`src/rtl/kmeans_ctrl_k2_d2.sv`:
```
// Controller for a 2-cluster, 2-dimension k-means engine: streams points through an external
// distance pipeline, accumulates per-cluster sums and recomputes centroids. Option: KMEANS_CTRL_CONVERGE_EN.
module kmeans_ctrl_k2_d2 #(
    parameter int unsigned input_data_width = 16,
    parameter int unsigned addr_width       = 10
) (
    input  logic                        clk,
    input  logic                        rst,
    input  logic                        start,
    input  logic [addr_width:0]         num_points,
    input  logic [7:0]                  max_iter,
    input  logic [input_data_width-1:0] init_c0_d0,
    input  logic [input_data_width-1:0] init_c0_d1,
    input  logic [input_data_width-1:0] init_c1_d0,
    input  logic [input_data_width-1:0] init_c1_d1,
    output logic                        mem_rd_en,
    output logic [addr_width-1:0]       mem_rd_addr,
    input  logic [input_data_width-1:0] mem_rd_data0,
    input  logic [input_data_width-1:0] mem_rd_data1,
    output logic [input_data_width-1:0] dp_centroid0_d0,
    output logic [input_data_width-1:0] dp_centroid0_d1,
    output logic [input_data_width-1:0] dp_centroid1_d0,
    output logic [input_data_width-1:0] dp_centroid1_d1,
    output logic [input_data_width-1:0] dp_input_data0,
    output logic [input_data_width-1:0] dp_input_data1,
    input  logic [input_data_width-1:0] dp_output_data0,
    input  logic [input_data_width-1:0] dp_output_data1,
    input  logic                        dp_selected_centroid,
    output logic                        busy,
    output logic                        done,
    output logic [7:0]                  iterations,
    output logic [input_data_width-1:0] c0_d0,
    output logic [input_data_width-1:0] c0_d1,
    output logic [input_data_width-1:0] c1_d0,
    output logic [input_data_width-1:0] c1_d1
);

    localparam int unsigned W    = input_data_width;
    localparam int unsigned AW   = addr_width;
    localparam int unsigned CW   = addr_width + 1;
    localparam int unsigned SW   = input_data_width + addr_width + 1;
    localparam int unsigned CNTW = $clog2(SW + 1);

    typedef enum logic [2:0] {
        IDLE   = 3'd0,
        STREAM = 3'd1,
        DRAIN  = 3'd2,
        DIVIDE = 3'd3,
        UPDATE = 3'd4,
        FINISH = 3'd5
    } state_t;

    state_t                state_q, state_d;
    logic                  busy_q, busy_d;
    logic                  done_q, done_d;
    logic                  mem_rd_en_q, mem_rd_en_d;
    logic [AW-1:0]         mem_rd_addr_q, mem_rd_addr_d;
    logic [7:0]            iter_q, iter_d;
    logic [7:0]            max_iter_q, max_iter_d;
    logic [CW-1:0]         npts_q, npts_d;
    // Index order everywhere: 0=c0d0, 1=c0d1, 2=c1d0, 3=c1d1
    logic [3:0][W-1:0]     cent_q, cent_d;
    logic [3:0][W-1:0]     new_q, new_d;
    logic [3:0][SW-1:0]    sum_q, sum_d;
    logic [1:0][CW-1:0]    cnt_q, cnt_d;
    logic [4:0]            vld_q, vld_d;
    logic [1:0]            div_idx_q, div_idx_d;
    logic [CNTW-1:0]       div_cnt_q, div_cnt_d;
    logic [CW-1:0]         div_rem_q, div_rem_d;
    logic [SW-1:0]         div_dvd_q, div_dvd_d;

    logic [CW-1:0]         divisor;
    logic [CW:0]           rem_sh;
    logic [CW:0]           rem_sub;
    logic                  div_ge;
    logic [CW-1:0]         rem_nxt;
    logic [SW-1:0]         dvd_nxt;
    logic [7:0]            iter_inc;
    logic                  last_pass;

    always_ff @(posedge clk or posedge rst) begin
        if (rst) begin
            state_q       <= IDLE;
            busy_q        <= 1'b0;
            done_q        <= 1'b0;
            mem_rd_en_q   <= 1'b0;
            mem_rd_addr_q <= '0;
            iter_q        <= '0;
            max_iter_q    <= '0;
            npts_q        <= '0;
            cent_q        <= '0;
            new_q         <= '0;
            sum_q         <= '0;
            cnt_q         <= '0;
            vld_q         <= '0;
            div_idx_q     <= '0;
            div_cnt_q     <= '0;
            div_rem_q     <= '0;
            div_dvd_q     <= '0;
        end else begin
            state_q       <= state_d;
            busy_q        <= busy_d;
            done_q        <= done_d;
            mem_rd_en_q   <= mem_rd_en_d;
            mem_rd_addr_q <= mem_rd_addr_d;
            iter_q        <= iter_d;
            max_iter_q    <= max_iter_d;
            npts_q        <= npts_d;
            cent_q        <= cent_d;
            new_q         <= new_d;
            sum_q         <= sum_d;
            cnt_q         <= cnt_d;
            vld_q         <= vld_d;
            div_idx_q     <= div_idx_d;
            div_cnt_q     <= div_cnt_d;
            div_rem_q     <= div_rem_d;
            div_dvd_q     <= div_dvd_d;
        end
    end

    always_comb begin
        state_d       = state_q;
        mem_rd_en_d   = 1'b0;
        mem_rd_addr_d = mem_rd_addr_q;
        iter_d        = iter_q;
        max_iter_d    = max_iter_q;
        npts_d        = npts_q;
        cent_d        = cent_q;
        new_d         = new_q;
        sum_d         = sum_q;
        cnt_d         = cnt_q;
        div_idx_d     = div_idx_q;
        div_cnt_d     = div_cnt_q;
        div_rem_d     = div_rem_q;
        div_dvd_d     = div_dvd_q;
        vld_d         = {vld_q[3:0], mem_rd_en_q};

        // One restoring-division step: shift in the next dividend bit, subtract if it fits
        divisor  = cnt_q[div_idx_q[1]];
        rem_sh   = {div_rem_q, div_dvd_q[SW-1]};
        div_ge   = (rem_sh >= {1'b0, divisor});
        rem_sub  = rem_sh - {1'b0, divisor};
        rem_nxt  = div_ge ? rem_sub[CW-1:0] : rem_sh[CW-1:0];
        dvd_nxt  = {div_dvd_q[SW-2:0], div_ge};
        iter_inc = iter_q + 8'd1;

`ifdef KMEANS_CTRL_CONVERGE_EN
        last_pass = (iter_inc == max_iter_q) || (new_q == cent_q);
`else
        last_pass = (iter_inc == max_iter_q);
`endif

        // The last valid-stage bit lines up with the pipeline result for that point
        if (vld_q[4]) begin
            if (dp_selected_centroid) begin
                sum_d[2] = sum_q[2] + SW'(dp_output_data0);
                sum_d[3] = sum_q[3] + SW'(dp_output_data1);
                cnt_d[1] = cnt_q[1] + CW'(1);
            end else begin
                sum_d[0] = sum_q[0] + SW'(dp_output_data0);
                sum_d[1] = sum_q[1] + SW'(dp_output_data1);
                cnt_d[0] = cnt_q[0] + CW'(1);
            end
        end

        unique case (state_q)
            IDLE: begin
                if (start) begin
                    npts_d     = num_points;
                    max_iter_d = max_iter;
                    cent_d     = {init_c1_d1, init_c1_d0, init_c0_d1, init_c0_d0};
                    iter_d     = '0;
                    sum_d      = '0;
                    cnt_d      = '0;
                    if ((num_points == '0) || (max_iter == '0)) begin
                        state_d = FINISH;
                    end else begin
                        state_d       = STREAM;
                        mem_rd_en_d   = 1'b1;
                        mem_rd_addr_d = '0;
                    end
                end
            end
            STREAM: begin
                if ({1'b0, mem_rd_addr_q} == (npts_q - CW'(1))) begin
                    state_d = DRAIN;
                end else begin
                    mem_rd_en_d   = 1'b1;
                    mem_rd_addr_d = mem_rd_addr_q + AW'(1);
                end
            end
            DRAIN: begin
                if (vld_q == '0) begin
                    state_d   = DIVIDE;
                    div_idx_d = '0;
                    div_cnt_d = '0;
                end
            end
            DIVIDE: begin
                // div_cnt_q == 0 means the next operand pair has not been loaded yet
                if (div_cnt_q == '0) begin
                    if (divisor == '0) begin
                        new_d[div_idx_q] = cent_q[div_idx_q];
                        if (div_idx_q == 2'd3) state_d = UPDATE;
                        else                   div_idx_d = div_idx_q + 2'd1;
                    end else begin
                        div_dvd_d = sum_q[div_idx_q];
                        div_rem_d = '0;
                        div_cnt_d = CNTW'(SW);
                    end
                end else begin
                    div_dvd_d = dvd_nxt;
                    div_rem_d = rem_nxt;
                    div_cnt_d = div_cnt_q - CNTW'(1);
                    if (div_cnt_q == CNTW'(1)) begin
                        new_d[div_idx_q] = W'(dvd_nxt);
                        if (div_idx_q == 2'd3) state_d = UPDATE;
                        else                   div_idx_d = div_idx_q + 2'd1;
                    end
                end
            end
            UPDATE: begin
                cent_d = new_q;
                iter_d = iter_inc;
                sum_d  = '0;
                cnt_d  = '0;
                if (last_pass) begin
                    state_d = FINISH;
                end else begin
                    state_d       = STREAM;
                    mem_rd_en_d   = 1'b1;
                    mem_rd_addr_d = '0;
                end
            end
            FINISH: begin
                state_d = IDLE;
            end
            default: begin
                state_d = IDLE;
            end
        endcase

        busy_d = (state_d != IDLE);
        done_d = (state_d == FINISH);
    end

    assign mem_rd_en       = mem_rd_en_q;
    assign mem_rd_addr     = mem_rd_addr_q;
    assign dp_input_data0  = mem_rd_data0;
    assign dp_input_data1  = mem_rd_data1;
    assign dp_centroid0_d0 = cent_q[0];
    assign dp_centroid0_d1 = cent_q[1];
    assign dp_centroid1_d0 = cent_q[2];
    assign dp_centroid1_d1 = cent_q[3];
    assign busy            = busy_q;
    assign done            = done_q;
    assign iterations      = iter_q;
    assign c0_d0           = cent_q[0];
    assign c0_d1           = cent_q[1];
    assign c1_d0           = cent_q[2];
    assign c1_d1           = cent_q[3];

endmodule

```
`config.mk`:
```
export PLATFORM = asap7
export DESIGN_NAME = kmeans_ctrl_k2_d2
export DESIGN_NICKNAME = d
export VERILOG_FILES = /design/src/rtl/kmeans_ctrl_k2_d2.sv
export SDC_FILE = /design/constraint.sdc
export NUM_CORES = 1
export LEC_CHECK = 0
export BUFFER_PORTS_ARGS = -buffer_cell BUFx2_ASAP7_75t_R
export CAP_MARGIN = 40
export CORE_AREA = 1 1 24.8 25
export CORNER = WC
export DETAILED_ROUTE_END_ITERATION = 8
export DIE_AREA = 0 0 25.8 26
export PLACE_DENSITY = 0.84
export SYNTH_ARGS = -nofsm -noshare
export SYNTH_HDL_FRONTEND = slang
export SYNTH_SLANG_ARGS = --single-unit
export TNS_END_PERCENT = 1
```
`constraint.sdc`:
```
# times in ps, capacitances in fF
create_clock -name clk -period 3270 [get_ports clk]
set_input_delay 327 -clock clk [delete_from_list [all_inputs] [get_ports clk]]
set_output_delay 327 -clock clk [all_outputs]
set_load 5 [all_outputs]
```
==> reports/results.ini, run 1 <==
[sta]
setup_viol = 0
hold_viol_final = 0
rsz0062_at_grt = false
clock_skew_ps = 12.6
drv_slew = 0
worst_slew_pin_slew_ps = 309
period_needed_ps = 1011
fmax_ghz = 0.989
setup-tns-final_ps = 0
min_period_over_period_pct = 30.9
max_slew_margin_pct = 3.59

[floorplanning]
io_pins = 332
fp.dieH_um = 26
die_x_um = 25.8
start_util_pct = 63.4
coreArea_um2 = 565
num_rows = 88
dieArea_um2 = 671

[cells_and_area]
fillers = 2827
final_layout_size_suffix_gt1_share_pct = 33.0
final_core_util_pct = 68.5
multi_input_area_um2 = 191
seq_area_um2 = 133
n_antenna_cell = 0
nNetsFinal = 3249
area_growth_pct = 8.08

[cts]
cts_max_path_buffers = 3
cts_inserted_buffers = 21
cts_tree = done
cts_root_buf = BUFx8
hold_buffers = 0
postCtsResizedCells = 0
cts_setup_buffers = 0
htreeDepth = 1
clkLatencyLatePin_ps = 135
cts.sinks = 351
clkTransAtPathRegs_ps = 24

[routing]
final_antenna_net_count = 0
drc = 0
drt_first_iter_violations = 726
vias = 26800
first_pass_iters = 4
route.m3.wl_mm = 4.19
routed_via_density = 8.17
routed_wl_mm = 8.40
avgRoutedWirePerCell_um = 2.56
m4_length_mm = 1.32
wl_m2_mm = 2.67

[grt]
grt_first_pass_wirelength_mm = 12.7
grt_usage_pct = 14.5
grt.overflow.total = 0
first_global_vias = 23600
grt_max_degree = 98

[worst_setup_path]
cp_top_family = compound AO/OA/AOI/OAI gates
path_buf_inv = 3
r2r_end = div_rem_q[8]
max_stage_delay_ps = 138
crit_path_end_kind = register
start_kind = register
rr_worst_depth = 14
critPathSlowestCell = DFFASRHQNx1
required_ps = 3360
r2r-start = div_idx_q[1]
cp_max_fo = 54
critical_path_arrival_ps = 1101
rrSetupSlack_ps = 2259
cp_cell_sequence = INVx3, AO211x2, INVx1, FAx1, INVx1, OA211x2, AO21x1, OA211x2, OR3x1, OA22x2, AO32x1, OR3x1, XNOR2x2, OAI22x1
criticalPathCategory = register to register

[placed_design]
io_buffers = 267
hpwl_mm = 6.27
gp_congestion = 0.648

[hold_path]
whs_path_depth = 1
hold_path.class = register to register
hold_path_startpoint = vld_q[1]
min_to = vld_q[2]

[run]
maxCapViolCount = 0

[synthesis]
syn_area_um2 = 358
synth.distinct_cells = 49
yosysWarnings = 1
seq_area_frac_synth_pct = 37.2
async_reset_ff_share_pct = 100
ys_ff_latch = 351
synth-main-ff-cell = DFFASRHQNx1
syn_avg_cell_area_um2 = 0.132
syn_inst = 2708

[pwr]
p_int_w = 0.000260
pwr-share-clk_pct = 16.5
vdd_drop_max_v = 0.000494
p_sw_w = 0.000177
power.density_mw_per_mm2 = 1140
p_leak_nw = 4130
seqPwrFrac_pct = 31.4
switching_share_pct = 40.2
p_comb_share_pct = 52.1

[status]
outcome = complete, no violations

## per-stage QoR
step | instance area [um2] | cells | setup WS (ps) | total power [W] | hold slack [ps]
after detailed placement | 379 | 3246 | 2267 | 0.000367 | 76.1
final | 387 | 3281 | 2259 | 0.000442 | 75.7
after floorplan | 373 | 3058 | 1227 | 0.000339 | 72.3
after global routing | 387 | 3281 | 2231 | 0.000454 | 78.0
after global placement | 379 | 3246 | 2280 | 0.000363 | 75.1
after CTS | 387 | 3281 | 2266 | 0.000439 | 76.0
## state kept, by name (all words and copies together) (netlist names), 10 cells and up
| name | count |
|---|---|
| sum_q | 108 |
| new_q | 64 |
| div_dvd_q | 27 |
| cnt_q | 22 |
| c0_d0 | 16 |
| c0_d1 | 16 |
| c1_d0 | 16 |
| c1_d1 | 16 |
| div_rem_q | 11 |
| npts_q | 11 |
| mem_rd_addr | 10 |
## power by group through the flow
stage | combinational [W] | sequential, W | clock, W
floorplan | 0.000205 | 0.000133 | 0
global placement | 0.000224 | 0.000139 | 0
detailed placement | 0.000227 | 0.000140 | 0
CTS | 0.000228 | 0.000138 | 0.0000727
global route | 0.000238 | 0.000140 | 0.0000758
finish | 0.000230 | 0.000139 | 0.0000729
## cells in the mapped netlist (2+ instances only)
library cell  instances  area share (%)
AND2x2              132             3.2
AND3x1              125             3.1
AND4x1               14            0.40
AND5x1                6            0.20
AO211x2               3            0.20
AO21x1              180             4.4
AO221x1              11            0.45
AO22x1               15            0.55
AO31x2               13            0.85
AO32x1               20            0.65
AOI211x1              6            0.29
AOI21x1              93             3.0
AOI221x1              6            0.34
AOI22x1               4            0.16
BUFx12f               2            0.15
BUFx2               264             5.4
BUFx3                 8            0.20
BUFx6f                5            0.20
DFFASRHQNx1         351              37
FAx1                  5            0.29
INVx1               289             3.5
MAJx2                34             1.2
NAND2x1             285             7.0
NAND3x1               4            0.18
NOR2x1               85             2.1
NOR3x1                8            0.36
OA211x2             181             5.9
OA21x2              128             3.7
OA22x2                6            0.24
OA31x2                4            0.24
OAI21x1              70             2.3
OAI22x1               7            0.29
OR2x2                37            0.90
OR3x1               106             2.6
OR4x1                28            0.80
OR5x1                12            0.39
XNOR2x2             131             5.9
XOR2x2               19            0.85
## per-layer routing
layer / global-route usage, % / part of all wire, %
M2: 34.7 / 32
M3: 30.1 / 50
M4: 3.56 / 16
M5: 2.44 / 2.5
M6: 0.0371 / 0.012
M7: 0.0668 / 0.048
## kinds of logic after synthesis
kind of cell | after synthesis | share of synthesized area [%]
simple gates | 848 | 21.4
compound gates | 748 | 23.6
buf+inv | 570 | 9.51
flops | 351 | 37.2
xor+xnor | 151 | 6.77
fa+ha+maj | 39 | 1.53
other cells | 1 | 0.0122
## layout by cell type (no fill, tap or decap), types with 7 or more instances in the layout
master and instances:
AND2x2 132, AND3x1 125, AND4x1 14, AO21x1 180
AO221x1 11, AO22x1 15, AO31x2 13, AO32x1 20
AOI21x1 93, BUFx16f 18, BUFx2 281, BUFx5 9
DFFASRHQNx1 351, INVx1 287, MAJx2 34, NAND2x1 285
NOR2x1 85, NOR3x1 8, OA211x2 181, OA21x2 128
OAI21x1 70, OAI22x1 7, OR2x2 37, OR3x1 106
OR4x1 28, OR5x1 12, TIEHIx1 351, XNOR2x2 131
XOR2x2 19
## worst max-delay path by stage
stage | start | endpoint | slack [ps] | cells after the start
final | div_idx_q[1] | div_rem_q[8] | 2259 | 14
after global routing | div_idx_q[1] | div_rem_q[8] | 2231 | 14
after CTS | div_idx_q[1] | div_rem_q[8] | 2266 | 14
after detailed placement | dp_output_data0[1] | sum_q[78] | 2267 | 13
after global placement | dp_output_data0[1] | sum_q[78] | 2280 | 13
after floorplan | rst | busy | 1227 | 1
## layout make-up
cell class / instances / share of cell area (%)
clock buffers: 27 / 1.85
clock inverters: 8 / 0.200
inverters: 290 / 3.30
multi-input cells: 1786 / 49.3
flip-flops and latches: 351 / 34.4
well taps: 176 / 1.33
tie cells: 351 / 3.97
repair buffers: 292 / 5.64
(Power assumes the default switching activity.)
==> run 2: changes to the inputs <==
Settings changed: ABC_AREA set to 1, CORE_AREA 1 1 24.8 25 to 1 1 27.4 27.6, DIE_AREA 0 0 25.8 26 to 0 0 28.4 28.6, PLACE_DENSITY 0.84 to 0.76.
Clock period 3270 ps to 930 ps, I/O delays scaled along.
==> reports/results.ini, run 2 <==
[routing]
drt_first_iter_violations = 748  ; was 726
first_pass_iters = 4  ; unchanged
final_antenna_net_count = 0  ; unchanged
drc = 0  ; unchanged
routed_wl_mm = 8.74  ; was 8.40 mm
routed_via_density = 7.52  ; was 8.17
vias = 27500  ; was 26.8k
avgRoutedWirePerCell_um = 2.39  ; was 2.56 um

[cells_and_area]
area_growth_pct = 10.3  ; was 8.08%
layout_commonest_cell = INVx1
final_area_um2 = 411  ; was 387 um2
nNetsFinal = 3556  ; was 3249
mostFrequentLayoutCells = INVx1 (514), DFFASRHQNx1 (351), TIEHIx1 (351), BUFx2 (313), AO21x1 (236)  ; was DFFASRHQNx1 (351), TIEHIx1 (351), INVx1 (287), NAND2x1 (285), BUFx2 (281)
final_core_util_pct = 58.9  ; was 68.5%
final_layout_size_suffix_gt1_share_pct = 26.0  ; was 33.0%
largest_register_ffs = 108  ; unchanged
n_antenna_cell = 0  ; unchanged
reg_top3 = sum_q (108), new_q (64), div_dvd_q (27)  ; unchanged
max_flop_register = sum_q  ; unchanged

[pwr]
p_leak_nw = 4020  ; was 4130 nW
p_int_w = 0.00121  ; was 0.000260 W
power.total_w = 0.00224  ; was 0.000442 W
seqPwrFrac_pct = 25.4  ; was 31.4%
p_comb_share_pct = 61.8  ; was 52.1%
power.density_mw_per_mm2 = 5460  ; was 1140 mW/mm2
switching_share_pct = 46.0  ; was 40.2%
pwr-share-clk_pct = 12.8  ; was 16.5%
p_sw_w = 0.00103  ; was 0.000177 W
vdd_drop_max_v = 0.00309  ; was 0.000494 V

[worst_setup_path]
path_buf_inv = 2  ; was 3
critPathSlowestCell = DFFASRHQNx1  ; unchanged
required_ps = 1028  ; was 3360 ps
criticalPathCategory = register to register  ; unchanged
critical_path_arrival_ps = 851  ; was 1101 ps
cp_top_family = compound AO/OA/AOI/OAI gates  ; unchanged
cp_max_fo = 21  ; was 54
max_stage_delay_ps = 135  ; was 138 ps
crit_path_end_kind = register  ; unchanged
start_kind = register  ; unchanged
cp_cell_sequence = BUFx3, OAI21x1, AND4x1, NAND2x1, NOR2x2, OA21x2, BUFx2, AND3x1, AO21x2  ; was INVx3, AO211x2, INVx1, FAx1, INVx1, OA211x2, AO21x1, OA211x2, OR3x1, OA22x2, AO32x1, OR3x1, XNOR2x2, OAI22x1

[cts]
htreeDepth = 1  ; unchanged
cts_root_buf = BUFx8  ; unchanged
clkLatencyLatePin_ps = 143  ; was 135 ps
cts_max_path_buffers = 3  ; unchanged
cts_setup_buffers = 0  ; unchanged
cts_inserted_buffers = 22  ; was 21
hold_buffers = 29  ; was 0
clkTransAtPathRegs_ps = 25  ; was 24 ps
cts_tree = done  ; unchanged
cts.sinks = 351  ; unchanged
postCtsResizedCells = 0  ; unchanged

[placed_design]
place_area_um2 = 398  ; was 379 um2
gp_congestion = 0.611  ; was 0.648
hpwl_mm = 6.60  ; was 6.27 mm
place_ws_ps = 194  ; was 2267 ps
io_buffers = 267  ; unchanged

[grt]
first_global_vias = 24500  ; was 23.6k
grt_first_pass_wirelength_mm = 13.4  ; was 12.7 mm
grt.overflow.total = 0  ; unchanged
grt_max_degree = 84  ; was 98
grt_usage_pct = 12.8  ; was 14.5%

[synthesis]
synth_area_leader_cell = DFFASRHQNx1  ; unchanged
syn_area_um2 = 372  ; was 358 um2
synth-main-ff-cell = DFFASRHQNx1  ; unchanged
syn_inst = 2930  ; was 2708
ys_ff_latch = 351  ; unchanged
seq_area_frac_synth_pct = 35.7  ; was 37.2%
synth.distinct_cells = 44  ; was 49
synth_area_leaders = DFFASRHQNx1 (36%), INVx1 (6.1%), AO21x1 (5.5%)  ; was DFFASRHQNx1 (37%), NAND2x1 (7.0%), OA211x2 (5.9%)
async_reset_ff_share_pct = 100  ; unchanged
synth_common_cells = INVx1 (518), DFFASRHQNx1 (351), AO21x1 (236)  ; was DFFASRHQNx1 (351), INVx1 (289), NAND2x1 (285)
yosysMostFrequentCell = INVx1  ; was DFFASRHQNx1
syn_avg_cell_area_um2 = 0.127  ; was 0.132 um2
yosysWarnings = 1  ; unchanged
synth_top_area_share_pct = 35.7  ; was 37.2%

[sta]
setup-tns-final_ps = 0  ; unchanged
rsz0062_at_grt = false  ; unchanged
fmax_ghz = 1.33  ; was 0.989 GHz
drv_slew = 0  ; unchanged
fin_ws_ps = 177  ; was 2259 ps
worst_slew_pin_slew_ps = 287  ; was 309 ps
hold_viol_final = 0  ; unchanged
setup_viol = 0  ; unchanged
max_slew_margin_pct = 10.4  ; was 3.59%
clock_skew_ps = 19.1  ; was 12.6 ps
period_needed_ps = 753  ; was 1011 ps
min_period_over_period_pct = 81.0  ; was 30.9%

[floorplanning]
fp.dieH_um = 28.6  ; was 26 um
io_pins = 332  ; unchanged
dieArea_um2 = 812  ; was 671 um2
coreArea_um2 = 697  ; was 565 um2
start_util_pct = 53.4  ; was 63.4%
die_x_um = 28.4  ; was 25.8 um
num_rows = 98  ; was 88

[status]
outcome = complete, no violations  ; unchanged

[run]
maxCapViolCount = 0  ; unchanged

[hold_path]
hold_path.class = input port to register  ; was register to register

[run 2: layout make-up]
type	instances	area [um2]
inverters	524	23.2
clock buffers	33	8.51
multi-input cells	1817	197
clock inverters	7	1.14
repair buffers	333	25.3
flip-flops and latches	351	133
tie cells	351	15.4
well taps	246	7.17
fillers	3703	287
[run 2: worst paths after layout]
check	end	slack, ps	cells past startpoint	startpoint
worst max-delay path	new_q[27]	177	9	div_idx_q[1]
worst min-delay path	c0_d0[5]	5	4	init_c0_d0[5]
worst max register to register	new_q[27]	177	9	div_idx_q[1]
worst min register to register	vld_q[3]	67	1	vld_q[2]
max in group asynchronous	sum_q[2]	718	4	rst
min in group asynchronous	sum_q[41]	10	3	rst
[run 2: through the flow]
step           cells  hold WS (ps)
3_5_place_dp    3589          71.5
3_3_place_gp    3587          71.2
4_1_cts         3658         0.393
6_report        3662          4.54
2_1_floorplan   3280          70.1
5_1_grt         3662         0.355
[run 2: layer usage]
layer	global-route usage [%]	wire length (um)	part of all wire (%)
M4	4.02	1210	14
M3	25.3	4190	48
M5	2.18	267	3.1
M2	31.3	3070	35
M6	0.0153	0	0
M7	0	0	0
[run 2: kinds of logic (layout without fill, tap and decap cells)]
logic type	Yosys count	count (layout)	share of synthesized area [%]
buf+inv	761	897	11.4
other cells	1	351	0.0117
simple gates	794	794	19.9
xor+xnor	134	134	5.78
compound gates	867	867	26.3
fa+ha+maj	22	22	0.873
flops	351	351	35.7
[run 2: power by group through the flow]
stage	sequential [W]	clock, W	combinational (W)
after global placement	0.000574	0	0.00136
final	0.000570	0.000286	0.00138
after global routing	0.000577	0.000299	0.00144
after floorplan	0.000559	0	0.00121
after CTS	0.000570	0.000288	0.00138
after detailed placement	0.000575	0	0.00137
[run 2: tightest hold or removal path: cells and delay by family]
kind                   cells  cell delay [ps]
AOI/OAI and AO/OA          2               41
buffers and inverters      2               34
==> run 3: changes to the inputs <==
Settings changed: ABC_AREA 1 to 0, CORE_AREA 1 1 27.4 27.6 to 1 1 26.9 27.1, DIE_AREA 0 0 28.4 28.6 to 0 0 27.9 28.1.
Clock period 930 ps to 665 ps, I/O delays scaled along.
==> reports/results.ini, run 3 (synthesis results as in run 1) <==
[placed_design]
placedCellCount = 3460  ; was 3589
io_buffers = 267  ; unchanged
hpwl_mm = 6.66  ; was 6.60 mm
gp_congestion = 0.594  ; was 0.611
place_area_um2 = 392  ; was 398 um2
place_ws_ps = -85.4  ; was 194 ps

[worst_setup_path]
cp_max_fo = 6  ; was 21
worstSetupEndpoint = div_rem_q[8]  ; was new_q[27]
rrSetupSlack_ps = -72  ; was 177 ps
start_kind = register  ; unchanged
crit_path_end_kind = register  ; unchanged
r2r_end = div_rem_q[8]  ; was new_q[27]
critical_path_arrival_ps = 834  ; was 851 ps
critPathLaunch = div_idx_q[1]  ; unchanged
r2r-start = div_idx_q[1]  ; unchanged
criticalPathCategory = register to register  ; unchanged
required_ps = 762  ; was 1028 ps
rr_worst_depth = 14  ; was 9

[cells_and_area]
n_antenna_cell = 0  ; unchanged
multi_input_area_um2 = 191  ; was 197 um2
fillers = 3441  ; was 3703
mostFrequentLayoutCells = BUFx2 (503), DFFASRHQNx1 (351), TIEHIx1 (351), INVx1 (285), NAND2x1 (284)  ; was INVx1 (514), DFFASRHQNx1 (351), TIEHIx1 (351), BUFx2 (313), AO21x1 (236)
max_flop_register = sum_q  ; unchanged
reg_top3 = sum_q (108), new_q (64), div_dvd_q (27)  ; unchanged
area_growth_pct = 14.4  ; was 10.3%
layout_commonest_cell = BUFx2  ; was INVx1
final_layout_size_suffix_gt1_share_pct = 38.3  ; was 26.0%
seq_area_um2 = 133  ; unchanged
final_cells = 3597  ; was 3662
nNetsFinal = 3498  ; was 3556
final_area_um2 = 409  ; was 411 um2
largest_register_ffs = 108  ; unchanged

[floorplanning]
fp.dieH_um = 28.1  ; was 28.6 um
dieArea_um2 = 784  ; was 812 um2
coreArea_um2 = 670  ; was 697 um2
start_util_pct = 53.4  ; about the same
io_pins = 332  ; unchanged
num_rows = 96  ; was 98
die_x_um = 27.9  ; was 28.4 um

[grt]
grt_first_pass_wirelength_mm = 13.2  ; was 13.4 mm
grt_max_degree = 92  ; was 84
grt.overflow.total = 0  ; unchanged
grt_usage_pct = 12.9  ; was 12.8%
first_global_vias = 24500  ; about the same

[cts]
cts_inserted_buffers = 22  ; unchanged
clkTransAtPathRegs_ps = 24  ; was 25 ps
cts_tree = done  ; unchanged
htreeDepth = 1  ; unchanged
cts_max_path_buffers = 3  ; unchanged
cts_setup_buffers = 0  ; unchanged
clkLatencyLatePin_ps = 141  ; was 143 ps
cts.sinks = 351  ; unchanged
cts_root_buf = BUFx8  ; unchanged

[sta]
clock_skew_ps = 20.4  ; was 19.1 ps
worst_slew_pin_slew_ps = 243  ; was 287 ps
fin_ws_ps = -72.4  ; was 177 ps
drv_slew = 0  ; unchanged
setup-tns-final_ps = -3880  ; was 0 ps
min_period_over_period_pct = 111  ; was 81.0%
period_needed_ps = 737  ; was 753 ps
rsz0062_at_grt = true  ; was false
hold_viol_final = 0  ; unchanged
setup_viol = 118  ; was 0
max_slew_margin_pct = 24.0  ; was 10.4%
fmax_ghz = 1.36  ; was 1.33 GHz

[pwr]
vdd_drop_max_v = 0.00248  ; was 0.00309 V
power.density_mw_per_mm2 = 5490  ; was 5460 mW/mm2
p_leak_nw = 4500  ; was 4020 nW

[hold_path]
hold_path.class = input port to register  ; unchanged

[run]
maxCapViolCount = 0  ; unchanged

[routing]
final_antenna_net_count = 0  ; unchanged
vias = 27700  ; was 27.5k
first_pass_iters = 4  ; unchanged
drt_first_iter_violations = 697  ; was 748
avgRoutedWirePerCell_um = 2.43  ; was 2.39 um
routed_wl_mm = 8.74  ; about the same
routed_via_density = 7.71  ; was 7.52
drc = 0  ; unchanged

[status]
violations = negative setup slack
outcome = finished with violations  ; was complete, no violations

==> run 3: cell count changes in the layout (fill, tap and decap cells not counted), sizes merged, moves of 36 or more <==
cell,delta
AND2,+36
BUF,+200
INV,-230
XNOR2,+76
NAND2,+37
NOR2,-145
OAI21,-83
OA211,+166
AOI22,-58
XOR2,-59
AO21,-102
OR3,+96
==> run 3: repair_timing <==
action | CTS | global route
gates resized for setup | 13 | 6
hold buffers | 98 | 1
hold endpoints to repair | 166 | 1
pin swaps | 11 | 2
setup endpoints to repair | 131 | 136
==> run 3: power breakdown <==
part	total (W)	switching, W	internal (W)
registers	0.000654	0.000119	0.000534
logic	0.00121	0.000598	0.000609
clock network	0.000383	0.000189	0.000194
total	0.00225	0.000906	0.00134
==> run 3: layout make-up <==
class | count | share of cell area [%]
Inverter | 290 | 3.15
Sequential cell | 351 | 32.5
Clock buffer | 26 | 1.80
Tie cell | 351 | 3.75
Timing Repair Buffer | 540 | 9.98
Tap cell | 241 | 1.72
Clock inverter | 12 | 0.470
Multi-Input combinational cell | 1786 | 46.6
==> run 3: worst min-delay path by stage <==
stage	from	endpoint	slack, ps	cells past startpoint
6_report	init_c1_d0[2]	c1_d0[2]	1	4
3_3_place_gp	mem_rd_en	vld_q[0]	72	1
4_1_cts	init_c1_d1[1]	c1_d1[1]	0.4	3
3_5_place_dp	mem_rd_en	vld_q[0]	74	1
5_1_grt	init_c1_d0[2]	c1_d0[2]	2	4
2_1_floorplan	vld_q[0]	vld_q[1]	72	1
==> run 3: through the flow <==
step / power (W) / hold slack [ps] / utilization (%)
finish: 0.00225 / 1.17 / 61.1
global route: 0.00231 / 1.89 / 61.1
CTS: 0.00224 / 0.414 / 61.0
detailed placement: 0.00185 / 74.4 / 58.5
global placement: 0.00183 / 72.3 / 58.5
floorplan: 0.00164 / 72.3 / -
==> run 3: critical path, cell delays in order (launching register included) <==
cell	delay, ps
DFFASRHQNx1	117
AND2x2	46
AO211x2	38
INVx2	13
FAx1	36
INVx1	20
OA211x2	57
AO21x1	42
OA211x2	50
OR3x1	51
OA22x2	41
AO32x2	71
OR3x1	51
XNOR2x2	42
OAI22x1	21
==> run 3: metal layers <==
| layer | vias up | global-route usage (%) | routed length (um) | part of all wire [%] |
|---|---|---|---|---|
| M7 | - | 0 | 0 | 0 |
| M6 | 0 | 0.0559 | 1 | 0.011 |
| M5 | 14 | 2.13 | 223 | 2.6 |
| M4 | 258 | 2.16 | 1080 | 12 |
| M3 | 2073 | 27.8 | 4490 | 51 |
| M2 | 15400 | 30.9 | 2950 | 34 |
| M1 | 9958 | - | - | - |
